==> src/rtl/pc_next_unit.sv <==
// pc_next_unit: MIPS fetch-stage program counter and next-PC selection.
// Forms sequential, branch, jump and jump-register targets, runs the fetch
// handshake with instruction memory and honours pipeline stall.
// Optional feature macro: MISALIGN_TRAP_EN (trap on a misaligned jr target).
module pc_next_unit #(
  parameter logic [31:0] RESET_VECTOR = 32'h0000_0000,
  parameter logic [31:0] EXC_VECTOR   = 32'h8000_0180
) (
  input  logic        clk,
  input  logic        reset,
  input  logic        stall,
  input  logic        branch_taken,
  input  logic [31:0] shifted_offset,
  input  logic        jump,
  input  logic [25:0] jump_index,
  input  logic        jr,
  input  logic [31:0] jr_target,
  input  logic        imem_ready,
  output logic [31:0] pc,
  output logic [31:0] pc_plus_4,
  output logic        imem_req,
  output logic        pc_valid,
  output logic        misalign_exc
);

  typedef enum logic [1:0] {
    BOOT = 2'd0,
    REQ  = 2'd1
`ifdef MISALIGN_TRAP_EN
    ,
    TRAP = 2'd2
`endif
  } state_t;

  state_t      state;
  state_t      state_next;
  logic [31:0] next_pc;
  logic [31:0] branch_sum;
  logic        advance;
  logic        trap_take;

  // Sequential address and the fetch-completes condition.
  assign pc_plus_4  = pc + 32'd4;
  assign branch_sum = pc_plus_4 + shifted_offset;
  assign advance    = (state == REQ) && imem_ready && !stall;
  assign pc_valid   = advance;
  assign imem_req   = (state == REQ);

`ifdef MISALIGN_TRAP_EN
  assign trap_take    = advance && jr && (jr_target[1:0] != 2'b00);
  assign misalign_exc = (state == TRAP);
  logic unused_exc;
  assign unused_exc = 1'b0;
`else
  // Without the trap, misaligned jr targets are simply forced to word alignment.
  assign trap_take    = 1'b0;
  assign misalign_exc = 1'b0;
  logic unused_exc;
  assign unused_exc = ^{EXC_VECTOR, jr_target[1:0]};
`endif

  // Next-PC select, priority jr > jump > branch > sequential.
  always_comb begin
    // NOTE: default first so every path assigns next_pc and no latch is inferred.
    next_pc = pc_plus_4;
    if (jr) begin
      next_pc = {jr_target[31:2], 2'b00};
    end else if (jump) begin
      next_pc = {pc_plus_4[31:28], jump_index, 2'b00};
    end else if (branch_taken) begin
      next_pc = {branch_sum[31:2], 2'b00};
    end
  end

  // Fetch state transitions.
  always_comb begin
    state_next = state;
    case (state)
      BOOT: state_next = REQ;
      REQ:  begin
`ifdef MISALIGN_TRAP_EN
        if (trap_take) state_next = TRAP;
`endif
      end
`ifdef MISALIGN_TRAP_EN
      TRAP: state_next = REQ;
`endif
      default: state_next = BOOT;
    endcase
  end

  // State register; reset aborts any fetch in flight.
  // NOTE: reset is in the sensitivity list, so it takes effect without a clock edge.
  always_ff @(posedge clk or posedge reset) begin
    if (reset) begin
      // NOTE: non-blocking assignments keep register updates order-independent.
      state <= BOOT;
    end else begin
      state <= state_next;
    end
  end

  // PC register: loads only on an advance, otherwise holds.
  always_ff @(posedge clk or posedge reset) begin
    if (reset) begin
      pc <= RESET_VECTOR;
    end else if (advance) begin
      pc <= trap_take ? EXC_VECTOR : next_pc;
    end
  end

endmodule

==> config.mk <==
export PLATFORM = asap7
export DESIGN_NAME = pc_next_unit
export DESIGN_NICKNAME = d
export VERILOG_FILES = /design/src/rtl/pc_next_unit.sv
export SDC_FILE = /design/constraint.sdc
export NUM_CORES = 1
export LEC_CHECK = 0
export BUFFER_PORTS_ARGS = -buffer_cell BUFx3_ASAP7_75t_R
export CORE_ASPECT_RATIO = 0.6
export CORE_MARGIN = 2.5
export CORE_UTILIZATION = 52
export CORNER = BC
export CTS_CLUSTER_SIZE = 40
export DETAILED_ROUTE_END_ITERATION = 10
export MAX_ROUTING_LAYER = M5
export PLACE_DENSITY = 0.89
export SYNTH_ARGS = -nofsm -noshare
export SYNTH_HDL_FRONTEND = slang
export SYNTH_SLANG_ARGS = --single-unit
==> constraint.sdc <==
# times in ps, capacitances in fF
create_clock -name clk -period 400 [get_ports clk]
set_input_delay 60 -clock clk [delete_from_list [all_inputs] [get_ports clk]]
set_output_delay 60 -clock clk [all_outputs]
set_load 2 [all_outputs]
==> asap7_excerpts/config.mk <==
# From asap7/config.mk (excerpt)
# The design's config.mk overrides what is set with ?=.
export DONT_USE_CELLS          = *x1p*_ASAP7* *xp*_ASAP7*
export DONT_USE_CELLS          += SDF* ICG*
export MIN_ROUTING_LAYER       ?= M2
export MIN_CLK_ROUTING_LAYER   ?= M4
export MAX_ROUTING_LAYER       ?= M7
==> asap7_excerpts/tech.lef <==
# From asap7/lef/asap7_tech_1x_201209.lef (excerpt)
LAYER M2
  TYPE ROUTING ;
  DIRECTION HORIZONTAL ;
  WIDTH 0.018 ;
  PITCH 0.045 0.036 ;
END M2
LAYER M3
  TYPE ROUTING ;
  DIRECTION VERTICAL ;
  PITCH 0.036 ;
  WIDTH 0.018 ;
END M3
LAYER M4
  TYPE ROUTING ;
  DIRECTION HORIZONTAL ;
  PITCH 0.048 ;
  WIDTH 0.024 ;
END M4
LAYER M5
  TYPE ROUTING ;
  DIRECTION VERTICAL ;
  PITCH 0.048 ;
  WIDTH 0.024 ;
END M5
LAYER M6
  TYPE ROUTING ;
  DIRECTION HORIZONTAL ;
  PITCH 0.064 ;
  WIDTH 0.032 ;
END M6
LAYER M7
  TYPE ROUTING ;
  DIRECTION VERTICAL ;
  PITCH 0.064 ;
  WIDTH 0.032 ;
  TYPE ROUTING ;
  DIRECTION VERTICAL ;
END M7
# From asap7/lef/asap7sc7p5t_28_R_1x_220121a.lef (excerpt)
SITE asap7sc7p5t
  CLASS CORE ;
  SIZE 0.054 BY 0.270 ;
END asap7sc7p5t
==> asap7_excerpts/setRC.tcl <==
# From asap7/setRC.tcl (excerpt)
# kohm/um and fF/um, for estimates until the routed wires are extracted.
set_layer_rc -layer M2 -resistance 4.62311E-02 -capacitance 1.84542E-01
set_layer_rc -layer M3 -resistance 3.63251E-02 -capacitance 1.53955E-01
set_layer_rc -layer M4 -resistance 2.03083E-02 -capacitance 1.89434E-01
set_layer_rc -layer M5 -resistance 1.93005E-02 -capacitance 1.71593E-01
set_layer_rc -layer M6 -resistance 1.18619E-02 -capacitance 1.76146E-01
set_layer_rc -layer M7 -resistance 1.25311E-02 -capacitance 1.47030E-01
set_wire_rc -signal -resistance 3.23151E-02 -capacitance 1.73323E-01
set_wire_rc -clock -resistance 5.13971E-02 -capacitance 1.44549E-01
==> asap7_excerpts/cells.lib <==
/* An excerpt, not the whole library; the values are those that the flow read. It holds, for a
   selection of cell families, the type with the most total area after synthesis of the first run.
   Some cells of the worst setup path after layout of the first run are included. Some of that
   path's arcs have their delay table, with only the index points near the path's slews and loads.
   Of an arc's conditions, only those that set its delay on the path are kept. All files have the
   units and conditions of the first. Everything else is left out. */
/* asap7/lib/NLDM/asap7sc7p5t_AO_RVT_FF_nldm_211120.lib.gz */
library (asap7sc7p5t_AO_RVT_FF_nldm_211120) {
  delay_model : table_lookup;
  capacitive_load_unit (1,ff);
  leakage_power_unit : "1pW";
  time_unit : "1ps";
  voltage_unit : "1V";
  nom_temperature : 0;
  nom_voltage : 0.77;
  operating_conditions (PVT_0P77V_0C) {
    process : 1;
    temperature : 0;
    voltage : 0.77;
  }
  lu_table_template (delay_template_7x7_x1) {
    variable_1 : input_net_transition;
    variable_2 : total_output_net_capacitance;
  }
  cell (AO21x1_ASAP7_75t_R) {
    area : 0.08748;
    leakage_power () {
      value : 82.0151;
    }
    pin (Y) {
      direction : output;
      function : "(A1 * A2) + (B)";
    }
    pin (A1) {
      direction : input;
      capacitance : 0.620008;
    }
    pin (A2) {
      direction : input;
      capacitance : 0.634173;
    }
    pin (B) {
      direction : input;
      capacitance : 0.634463;
    }
  }
  cell (AOI221x1_ASAP7_75t_R) {
    area : 0.20412;
    pin (Y) {
      direction : output;
      function : "(!A1 * !B1 * !C) + (!A1 * !B2 * !C) + (!A2 * !B1 * !C) + (!A2 * !B2 * !C)";
      timing () {
        related_pin : "B2";
        timing_sense : negative_unate;
        timing_type : combinational;
        when : "(A1 * !A2 * B1 * !C)";
        cell_fall (delay_template_7x7_x1) {
          index_1 ("5, 10, 20, 40");
          index_2 ("0.72, 1.44, 2.88, 5.76");
          values ( \
            "10.1377, 13.1597, 19.0259, 30.5606", \
            "11.0335, 14.0732, 19.9878, 31.5429", \
            "12.6798, 15.9375, 21.9005, 33.4932", \
            "15.3189, 18.9991, 25.5331, 37.5434" \
          );
        }
      }
    }
    pin (A1) {
      direction : input;
      capacitance : 0.975663;
    }
    pin (A2) {
      direction : input;
      capacitance : 0.929709;
    }
    pin (B1) {
      direction : input;
      capacitance : 0.978058;
    }
    pin (B2) {
      direction : input;
      capacitance : 0.937198;
    }
    pin (C) {
      direction : input;
      capacitance : 0.953341;
    }
  }
}
/* asap7/lib/NLDM/asap7sc7p5t_OA_RVT_FF_nldm_211120.lib.gz */
library (asap7sc7p5t_OA_RVT_FF_nldm_211120) {
  lu_table_template (delay_template_7x7_x1) {
    variable_1 : input_net_transition;
    variable_2 : total_output_net_capacitance;
  }
  cell (OA211x2_ASAP7_75t_R) {
    area : 0.11664;
    pin (Y) {
      direction : output;
      function : "(A1 * B * C) + (A2 * B * C)";
      timing () {
        related_pin : "A2";
        timing_sense : positive_unate;
        timing_type : combinational;
        cell_fall (delay_template_7x7_x1) {
          index_1 ("10, 20");
          index_2 ("1.44, 2.88, 5.76");
          values ( \
            "23.5575, 26.3436, 30.8953", \
            "26.6167, 29.4031, 33.9049" \
          );
        }
      }
    }
    pin (A1) {
      direction : input;
      capacitance : 0.541166;
    }
    pin (A2) {
      direction : input;
      capacitance : 0.570419;
    }
    pin (B) {
      direction : input;
      capacitance : 0.437017;
    }
    pin (C) {
      direction : input;
      capacitance : 0.447261;
    }
  }
}
/* asap7/lib/NLDM/asap7sc7p5t_SIMPLE_RVT_FF_nldm_211120.lib.gz */
library (asap7sc7p5t_SIMPLE_RVT_FF_nldm_250407) {
  lu_table_template (delay_template_7x7) {
    variable_1 : input_net_transition;
    variable_2 : total_output_net_capacitance;
  }
  cell (OR5x1_ASAP7_75t_R) {
    area : 0.11664;
    pin (Y) {
      direction : output;
      function : "(A) + (B) + (C) + (D) + (E)";
      timing () {
        related_pin : "E";
        timing_sense : positive_unate;
        timing_type : combinational;
        cell_fall (delay_template_7x7) {
          index_1 ("5, 10, 20, 40");
          index_2 ("1.44, 2.88");
          values ( \
            "34.6834, 39.835", \
            "35.5111, 40.6736", \
            "36.968, 42.1233", \
            "39.3605, 44.5211" \
          );
        }
      }
    }
    pin (A) {
      direction : input;
      capacitance : 0.56734;
    }
    pin (B) {
      direction : input;
      capacitance : 0.522478;
    }
    pin (C) {
      direction : input;
      capacitance : 0.520474;
    }
    pin (D) {
      direction : input;
      capacitance : 0.52088;
    }
    pin (E) {
      direction : input;
      capacitance : 0.561649;
    }
  }
  cell (XNOR2x2_ASAP7_75t_R) {
    area : 0.16038;
    cell_leakage_power : 154.365;
    leakage_power () {
      value : 154.365;
    }
    pin (Y) {
      direction : output;
      function : "(A * B) + (!A * !B)";
      timing () {
        related_pin : "B";
        timing_sense : non_unate;
        timing_type : combinational;
        cell_rise (delay_template_7x7) {
          index_1 ("20, 40, 80");
          index_2 ("2.88, 5.76");
          values ( \
            "26.647, 30.717", \
            "30.251, 34.3231", \
            "35.4639, 39.5367" \
          );
        }
      }
    }
    pin (A) {
      direction : input;
      capacitance : 1.08224;
    }
    pin (B) {
      direction : input;
      capacitance : 1.01434;
    }
  }
}
/* asap7/lib/NLDM/asap7sc7p5t_SEQ_RVT_FF_nldm_220123.lib */
library (asap7sc7p5t_SEQ_RVT_FF_nldm_220123) {
  cell (DFFASRHQNx1_ASAP7_75t_R) {
    area : 0.37908;
    leakage_power () {
      value : 190.671;
    }
    pin (QN) {
      direction : output;
      function : "IQN";
    }
    pin (CLK) {
      direction : input;
      capacitance : 0.503152;
    }
    pin (D) {
      direction : input;
      capacitance : 0.623429;
    }
    pin (RESETN) {
      direction : input;
      capacitance : 0.802909;
    }
    pin (SETN) {
      direction : input;
      capacitance : 1.16446;
    }
    ff (IQN,IQNN) {
      clear : "!SETN";
      clocked_on : "CLK";
      next_state : "!D";
      preset : "!RESETN";
    }
  }
}
## Use of the excerpt's cells after synthesis of the first run

Instances and area:

| library cell | count | area (um^2) |
|---|---|---|
| DFFASRHQNx1 | 31 | 11.751 |
| XNOR2x2 | 54 | 8.661 |
| AO21x1 | 67 | 5.861 |
| OA211x2 | 30 | 3.499 |
| AOI221x1 | 8 | 1.633 |
| OR5x1 | 4 | 0.467 |
| other types (36) | 646 | 63.379 |
| all cells | 840 | 95.251 |

## Worst setup path after layout of the first run, arc by arc

With extracted wires. A load is pins plus wire; the timer also models wire resistance, so a delay can differ from the table's value at that load.

- Path kind: register to register
- Launch clock arrival: 41.3 ps

Arc by arc:

| library cell | timing arc | transitions | input wire delay (ps) | input slew (ps) | fanout | load capacitance (fF) | arc delay (ps) |
|---|---|---|---|---|---|---|---|
| DFFASRHQNx1 | CLK->QN | rise->fall | 0.0 | 15.8 | 2 | 1.53 | 43.9 |
| OR5x1 | E->Y | fall->fall | 0.1 | 19.6 | 3 | 2.58 | 40.8 |
| BUFx3 | A->Y | fall->fall | 0.3 | 21.7 | 10 | 9.66 | 23.8 |
| OR3x1 | C->Y | fall->fall | 1.2 | 21.6 | 3 | 3.34 | 30.4 |
| XNOR2x2 | B->Y | fall->rise | 0.4 | 22.1 | 3 | 3.17 | 27.3 |
| XNOR2x2 | B->Y | rise->fall | 0.5 | 14.4 | 3 | 3.63 | 30.1 |
| OAI21x1 | A1->Y | fall->rise | 0.4 | 14.6 | 3 | 2.53 | 15.2 |
| AND3x1 | C->Y | rise->rise | 0.1 | 22.3 | 1 | 1.11 | 20.6 |
| AOI221x1 | B2->Y | rise->fall | 0.1 | 11.5 | 2 | 2.56 | 18.8 |
| OAI21x1 | A1->Y | fall->rise | 0.4 | 35.2 | 5 | 6.14 | 30.5 |
| AO21x1 | A1->Y | rise->rise | 2.0 | 46.3 | 3 | 3.54 | 25.1 |
| XNOR2x2 | B->Y | rise->fall | 0.6 | 25.4 | 2 | 2.26 | 29.8 |
| OA211x2 | A2->Y | fall->fall | 0.2 | 10.9 | 1 | 0.77 | 22.5 |
| OR3x1 | A->Y | fall->fall | 0.1 | 9.9 | 1 | 0.68 | 19.0 |

- Arrival: 425.4 ps
- Required time: 438.3 ps
- Slack: 12.9 ps

==> results of run 1 <==
==> power groups by stage <==
stage	combinational (mW)	sequential [mW]	clock [mW]
final	0.945	0.158	0.105
after detailed placement	0.938	0.161	0
after CTS	0.942	0.158	0.105
after global routing	0.980	0.159	0.109
after floorplan	0.729	0.159	0
after global placement	0.931	0.160	0
==> stage by stage <==
step	cell area (um2)	worst slack [ps]	power [mW]	utilization, %	hold WS, ps
2_1_floorplan	96.9	-1.05	0.888	-	51.8
3_3_place_gp	112	15.8	1.09	62.5	53.9
3_5_place_dp	112	11.5	1.10	62.5	54.7
5_1_grt	113	2.05	1.25	63.2	39.8
6_report	113	12.9	1.21	63.2	40.2
4_1_cts	113	9.81	1.20	63.1	40.0
==> per-layer routing <==
| metal | wire length [um] | vias up | track usage, % |
|---|---|---|---|
| M7 | 0 | - | - |
| M6 | 0 | 0 | - |
| M5 | 102 | 0 | 1.86 |
| M4 | 623 | 103 | 5.93 |
| M3 | 1160 | 881 | 16.0 |
| M2 | 983 | 4621 | 22.1 |
| M1 | - | 3283 | - |
==> worst max path at each step <==
stage                          to  cells after the start
2_1_floorplan  pc[26]$_DFFE_PP0P_                     15
3_3_place_gp   pc[31]$_DFFE_PP0P_                     14
3_5_place_dp   pc[31]$_DFFE_PP0P_                     14
4_1_cts        pc[31]$_DFFE_PP0P_                     14
5_1_grt        pc[26]$_DFFE_PP0P_                     13
6_report       pc[26]$_DFFE_PP0P_                     13
==> cells in the mapped netlist <==
cell type    instances  area share, %
AND3x1              37            3.4
AOI211x1            15            2.8
OA21x2              49            5.3
NAND2x1             54            5.0
BUFx4f               1           0.12
BUFx3                6           0.55
AOI21x1             32            3.9
AO32x1               6           0.73
OA22x2               3           0.46
XNOR2x2             54            9.1
TIELOx1              1          0.046
AO22x1               6           0.83
AND2x4               1           0.15
OR5x1                4           0.49
OR3x1               43            3.9
OA221x2              1           0.24
OR4x1               21            2.3
DFFASRHQNx1         31             12
NAND3x1              4           0.67
INVx1               80            3.7
OR2x2               32            2.9
BUFx6f               1           0.15
NOR2x1              33            3.0
AOI22x1              2           0.31
NOR3x1              16            2.7
AND2x2              50            4.6
AOI221x1             8            1.7
XOR2x2              12            2.0
OAI22x1              3           0.46
AND5x1               1           0.12
AND4x1              10            1.1
AO21x1              67            6.2
BUFx2               55            4.2
TIEHIx1              1          0.046
AO221x1             10            1.5
OA31x2               7            1.6
AO211x2              5            1.2
OA211x2             30            3.7
XOR2x1               1           0.18
MAJx2               17            2.3
OAI21x1             27            3.3
AO31x2               3           0.73
==> cells in the final DEF (no fill, tap or decap), types with 4 or more instances in the layout <==
cell,instances
AND2x2,49
TIEHIx1,32
OR3x1,43
AOI21x1,32
OAI21x1,27
AO32x1,6
AO221x1,10
OR2x2,32
OA211x2,30
OA31x2,7
XOR2x2,12
AND4x1,9
TIELOx1,5
NAND3x1,4
INVx1,80
NOR2x1,33
OA21x2,49
AND3x1,37
BUFx4,6
AOI211x1,15
AO22x1,6
OR5x1,4
DFFASRHQNx1,31
NOR3x1,16
NAND2x1,54
OR4x1,20
MAJx2,17
AOI221x1,8
AO21x1,67
XNOR2x2,54
AO211x2,5
BUFx3,197
==> what timing repair did <==
item,4_1_cts,5_1_grt
setup endpoints to repair,0,3
setup buffers,0,1
endpoints found under the hold margin,0,0
resized for setup,0,2
==> cell type report <==
type                    instances  share of cell area, %
repair buffers                199                   15.5
well taps                      76                   1.96
clock inverters                 1                 0.0646
tie cells                      37                   1.43
multi-input cells             664                   66.7
clock buffers                   7                  0.814
inverters                      80                   3.10
flip-flops and latches         31                   10.4
==> flip-flops by register name, summed over array words and instances, names as in the netlist <==
| signal | cells |
|---|---|
| pc | 30 |
| state | 1 |
==> kinds of logic (layout without fill, tap and decap cells) <==
group	after synthesis	count (layout)
AO/OA/AOI/OAI	274	274
buffers and inverters	143	287
flip-flops	31	31
XOR/XNOR	67	67
AND/OR/NAND/NOR	306	306
adder cells (fa/ha/maj)	17	17
other	2	37
==> worst min-delay path, delay by kind of cell <==
kind / cells / cell delay, ps
buf+inv: 1 / 10
compound gates: 2 / 12
simple gates: 1 / 13
==> flow_summary.ini, run 1 <==
[status]
status = finished, final reports clean

[yosys]
synthXorXnorAreaFrac_pct = 11.3
synth.avg_cell_area_um2 = 0.113
synthAdderAreaFrac_pct = 2.34
yosys_register_bits = 31
syn-instance-count = 840
synth_comb_area_leader = compound AO/OA/AOI/OAI gates
syn_area_um2 = 95.3
synth-warning-count = 1
synth-simple-area-share_pct = 30.3
yosysUniqueCellTypes = 42
synth_compound_area_share_pct = 34.9
yosysSeqAreaShare_pct = 12.3

[power]
power-per-cell-area_mw_per_mm2 = 10700
p_sw_share_pct = 44.0
p_clk_share_pct = 8.7
p_switching_mw = 0.532
p_leak_nw = 72.3
p_int_mw = 0.677
ir_worst_vdd_v = 0.00277
pwr-share-comb_pct = 78.2
seq_power_share_pct = 13.1

[sta]
fmax_mhz = 2580
hold_violations = 0
setup_viol = 0
finClkSkew_ps = 2.10
maxSlewHeadroom_pct = 32.9
timing.final.crit_period_ps = 387
worst_pin_slew_ps = 215
slew_violations = 0
finalSetupTns_ps = 0
period_share_pct = 96.8
rsz0062_at_grt = no

[critical_path]
r2r-start = pc[6]$_DFFE_PP0P_
path_max_fanout = 10
critPathArrivalTime_ps = 425
regToRegSetupSlack_ps = 13
worstReg2RegEnd = pc[26]$_DFFE_PP0P_
cp_num_buf_inv = 1
crit_required_ps = 438
crit_chain = OR5x1 -> BUFx3 -> OR3x1 -> XNOR2x2 -> XNOR2x2 -> OAI21x1 -> AND3x1 -> AOI221x1 -> OAI21x1 -> AO21x1 -> XNOR2x2 -> OA211x2 -> OR3x1
rr_worst_depth = 13
path_delay_family = compound AO/OA/AOI/OAI gates
path_class = reg -> reg
crit_path_top_delay_cell = DFFASRHQNx1
crit_start = pc[6]$_DFFE_PP0P_
max_stage_delay_ps = 44
critPathCaptureType = flop
cpMostUsedCell = XNOR2x2
cp-start-kind = flop

[route]
dr.pass1.iters = 4
vias_per_cell = 8.12
wl_per_cell_um = 2.62
num_vias = 8888
drc = 0
ant_nets = 0
totalWireLength_um = 2870
drt_iter0_markers = 287

[finish]
area_growth_pct = 18.4
antenna_cells = 0
nets = 1115
register_area_um2 = 11.8
fin_cells = 1095
fill_cells = 921
multiInputGateArea_um2 = 75.2
drive_gt1_share_pct = 46.4

[global_route]
grt_pass1_vias = 7604
grt_use_total_pct = 12.2
grt-ovfl-total = 0
grt_start_max_net_pins = 36
grt_pass1_wl_um = 4200

[min_path]
hold_class = in -> reg
min_from = jr_target[24]
holdPathEnd = pc[24]$_DFFE_PP0P_
whs_path_depth = 4

[clock_tree]
cts.sinks = 31
clkLatencyLatePin_ps = 42
clk_pin_slew_worst_paths_ps = 17
numCtsBuffers = 5
cts_tree = built
clk_path_buf_depth = 2
htree_levels = 2
clockRootBuffer = BUFx4
postCtsHoldBufs = 0

[placement]
dp_cells = 1085
finalWeightedCongestion = 0.699
io_buffers = 154
place_hpwl_um = 2390

[floorplan]
io_pins = 164
rows = 38
fp.coreArea_um2 = 178
start_util_pct = 53.4
die_y_um = 15.5
chipWidth_um = 22.5
die_area_um2 = 348

[flow_run]
cap_violations = 0
(Power assumes the default switching activity.)
==> inputs of run 2 (changes only) <==
--- a/config.mk
+++ b/config.mk
@@ -8,12 +8,12 @@
 export BUFFER_PORTS_ARGS = -buffer_cell BUFx3_ASAP7_75t_R
 export CORE_ASPECT_RATIO = 0.6
 export CORE_MARGIN = 2.5
-export CORE_UTILIZATION = 52
+export CORE_UTILIZATION = 62
 export CORNER = BC
 export CTS_CLUSTER_SIZE = 40
 export DETAILED_ROUTE_END_ITERATION = 10
 export MAX_ROUTING_LAYER = M5
-export PLACE_DENSITY = 0.89
+export PLACE_DENSITY = 0.95
 export SYNTH_ARGS = -nofsm -noshare
 export SYNTH_HDL_FRONTEND = slang
 export SYNTH_SLANG_ARGS = --single-unit
==> constraint.sdc (replaced) <==
# times in ps, capacitances in fF
create_clock -name clk -period 452 [get_ports clk]
set_input_delay 67.8 -clock clk [delete_from_list [all_inputs] [get_ports clk]]
set_output_delay 67.8 -clock clk [all_outputs]
set_load 2 [all_outputs]
==> run 2 against run 1 <==
  * Final cell count shrank 2.6%
  * Critical path depth is the same
  * Clock-buffer cell count is the same
  * Sequential cell count is the same
==> flow_summary.ini, run 2 (synthesized netlist as in run 1, its figures left out) <==
[finish]
nets = 1094
reg_top3 = pc x30, state x1
area_growth_pct = 16.1
drive_gt1_share_pct = 45.1
antenna_cells = 0
final_common_cell = BUFx3
top_register = pc
fill_cells = 781
fin_cells = 1066
layout_common_cells = BUFx3 (177), INVx1 (80), AO21x1 (67)
largest_register_ffs = 30

[global_route]
grt_start_max_net_pins = 36
grt-ovfl-total = 0
grt_pass1_wl_um = 4240
grt_pass1_vias = 7634
grt_use_total_pct = 14.0

[clock_tree]
post-cts-setup-buffers = 0
clk_path_buf_depth = 2
clkLatencyLatePin_ps = 42
numCtsBuffers = 5
clk_pin_slew_worst_paths_ps = 16
postCtsHoldBufs = 0
cts_tree = built
cts_resized = 0
htree_levels = 2
clockRootBuffer = BUFx4
cts.sinks = 31

[placement]
io_buffers = 154
dp_cells = 1058
place_hpwl_um = 2350
finalWeightedCongestion = 0.710
preCtsSetupSlack_ps = 34.3

[min_path]
holdPathEnd = pc[24]$_DFFE_PP0P_
min_from = jr_target[24]
whs_path_depth = 4
hold_class = in -> reg

[floorplan]
die_area_um2 = 307
io_pins = 164
chipWidth_um = 21.0
start_util_pct = 65.1
die_y_um = 14.6
rows = 34
fp.coreArea_um2 = 146

[sta]
fin_ws_ps = 26.9
hold_violations = 0
fmax_mhz = 2350
timing.final.crit_period_ps = 425
maxSlewHeadroom_pct = 36.5
rsz0062_at_grt = no
period_share_pct = 94.0
setup_viol = 0
finClkSkew_ps = 2.74
finalSetupTns_ps = 0
hold_ws_ps = 46.0
worst_pin_slew_ps = 203
slew_violations = 0

[critical_path]
max_stage_delay_ps = 51
cp-start-kind = flop
crit_required_ps = 481
worstReg2RegEnd = pc[31]$_DFFE_PP0P_
critPathArrivalTime_ps = 454
crit_path_top_delay_cell = AOI22x1
path_max_fanout = 22
cpMostUsedCell = OA211x2
regToRegSetupSlack_ps = 27
crit_chain = OR5x1 -> BUFx3 -> NOR3x1 -> AOI22x1 -> XOR2x1 -> OA21x2 -> AND4x1 -> OAI21x1 -> AO21x1 -> OA211x2 -> XOR2x2 -> OA211x2 -> OR3x1
r2r-start = pc[5]$_DFFE_PP0P_
rr_worst_depth = 13
critPathCaptureType = flop
path_class = reg -> reg

[status]
status = finished, final reports clean

[route]
vias_per_cell = 8.23
drt_iter0_markers = 225
dr.pass1.iters = 4
num_vias = 8768
totalWireLength_um = 2820
drc = 0
ant_nets = 0
wl_per_cell_um = 2.65

[power]
finalPower_mw = 1.05
ir_worst_vdd_v = 0.00363
p_leak_nw = 69.9
power-per-cell-area_mw_per_mm2 = 9490

[flow_run]
cap_violations = 0
==> run 2: routing by layer <==
layer / global-route usage [%] / routed length [um] / vias up
M2: 24.9 / 917 / 4555
M4: 7.05 / 637 / 111
M1: - / - / 3242
M6: - / 0 / 0
M3: 18.4 / 1150 / 860
M5: 2.25 / 116 / 0
M7: - / 0 / -
==> run 2: worst max-delay path, delay by kind of cell (launching register included) <==
kind | cells | cell delay [ps]
compound gates | 6 | 158
xor+xnor | 2 | 57
buf+inv | 1 | 32
flops | 1 | 47
simple gates | 4 | 111
==> run 2: layout make-up <==
| class | instances | area, um2 | area share [%] |
|---|---|---|---|
| Timing Repair Buffer | 178 | 15.6 | 14.1 |
| Clock buffer | 7 | 0.919 | 0.831 |
| Clock inverter | 1 | 0.0729 | 0.0659 |
| Tap cell | 68 | 1.98 | 1.79 |
| Sequential cell | 31 | 11.8 | 10.6 |
| Multi-Input combinational cell | 664 | 75.1 | 67.9 |
| Inverter | 80 | 3.50 | 3.16 |
| Tie cell | 37 | 1.62 | 1.46 |
==> run 2: how the worst max path moves through the flow <==
stage	end	from	depth (start not counted)	slack, ps
3_5_place_dp	pc[26]$_DFFE_PP0P_	pc[5]$_DFFE_PP0P_	13	34
3_3_place_gp	pc[26]$_DFFE_PP0P_	pc[5]$_DFFE_PP0P_	13	39
5_1_grt	pc[26]$_DFFE_PP0P_	pc[5]$_DFFE_PP0P_	13	16
4_1_cts	pc[26]$_DFFE_PP0P_	pc[5]$_DFFE_PP0P_	13	31
6_report	pc[31]$_DFFE_PP0P_	pc[5]$_DFFE_PP0P_	13	27
2_1_floorplan	pc[26]$_DFFE_PP0P_	pc[2]$_DFFE_PP0P_	15	43
==> run 2: metrics by stage <==
stage | utilization [%] | instance area, um2
6_report | 75.6 | 111
4_1_cts | 75.6 | 111
5_1_grt | 75.6 | 111
3_3_place_gp | 74.9 | 110
3_5_place_dp | 74.9 | 110
2_1_floorplan | - | 96.8
==> run 2: report_power, final <==
group	switching, mW	total [mW]	internal, mW	leakage [nW]
combinational	0.403	0.814	0.411	65.4
sequential	0.0232	0.144	0.121	3.71
clock	0.0394	0.0917	0.0523	0.810
total	0.465	1.05	0.585	69.9
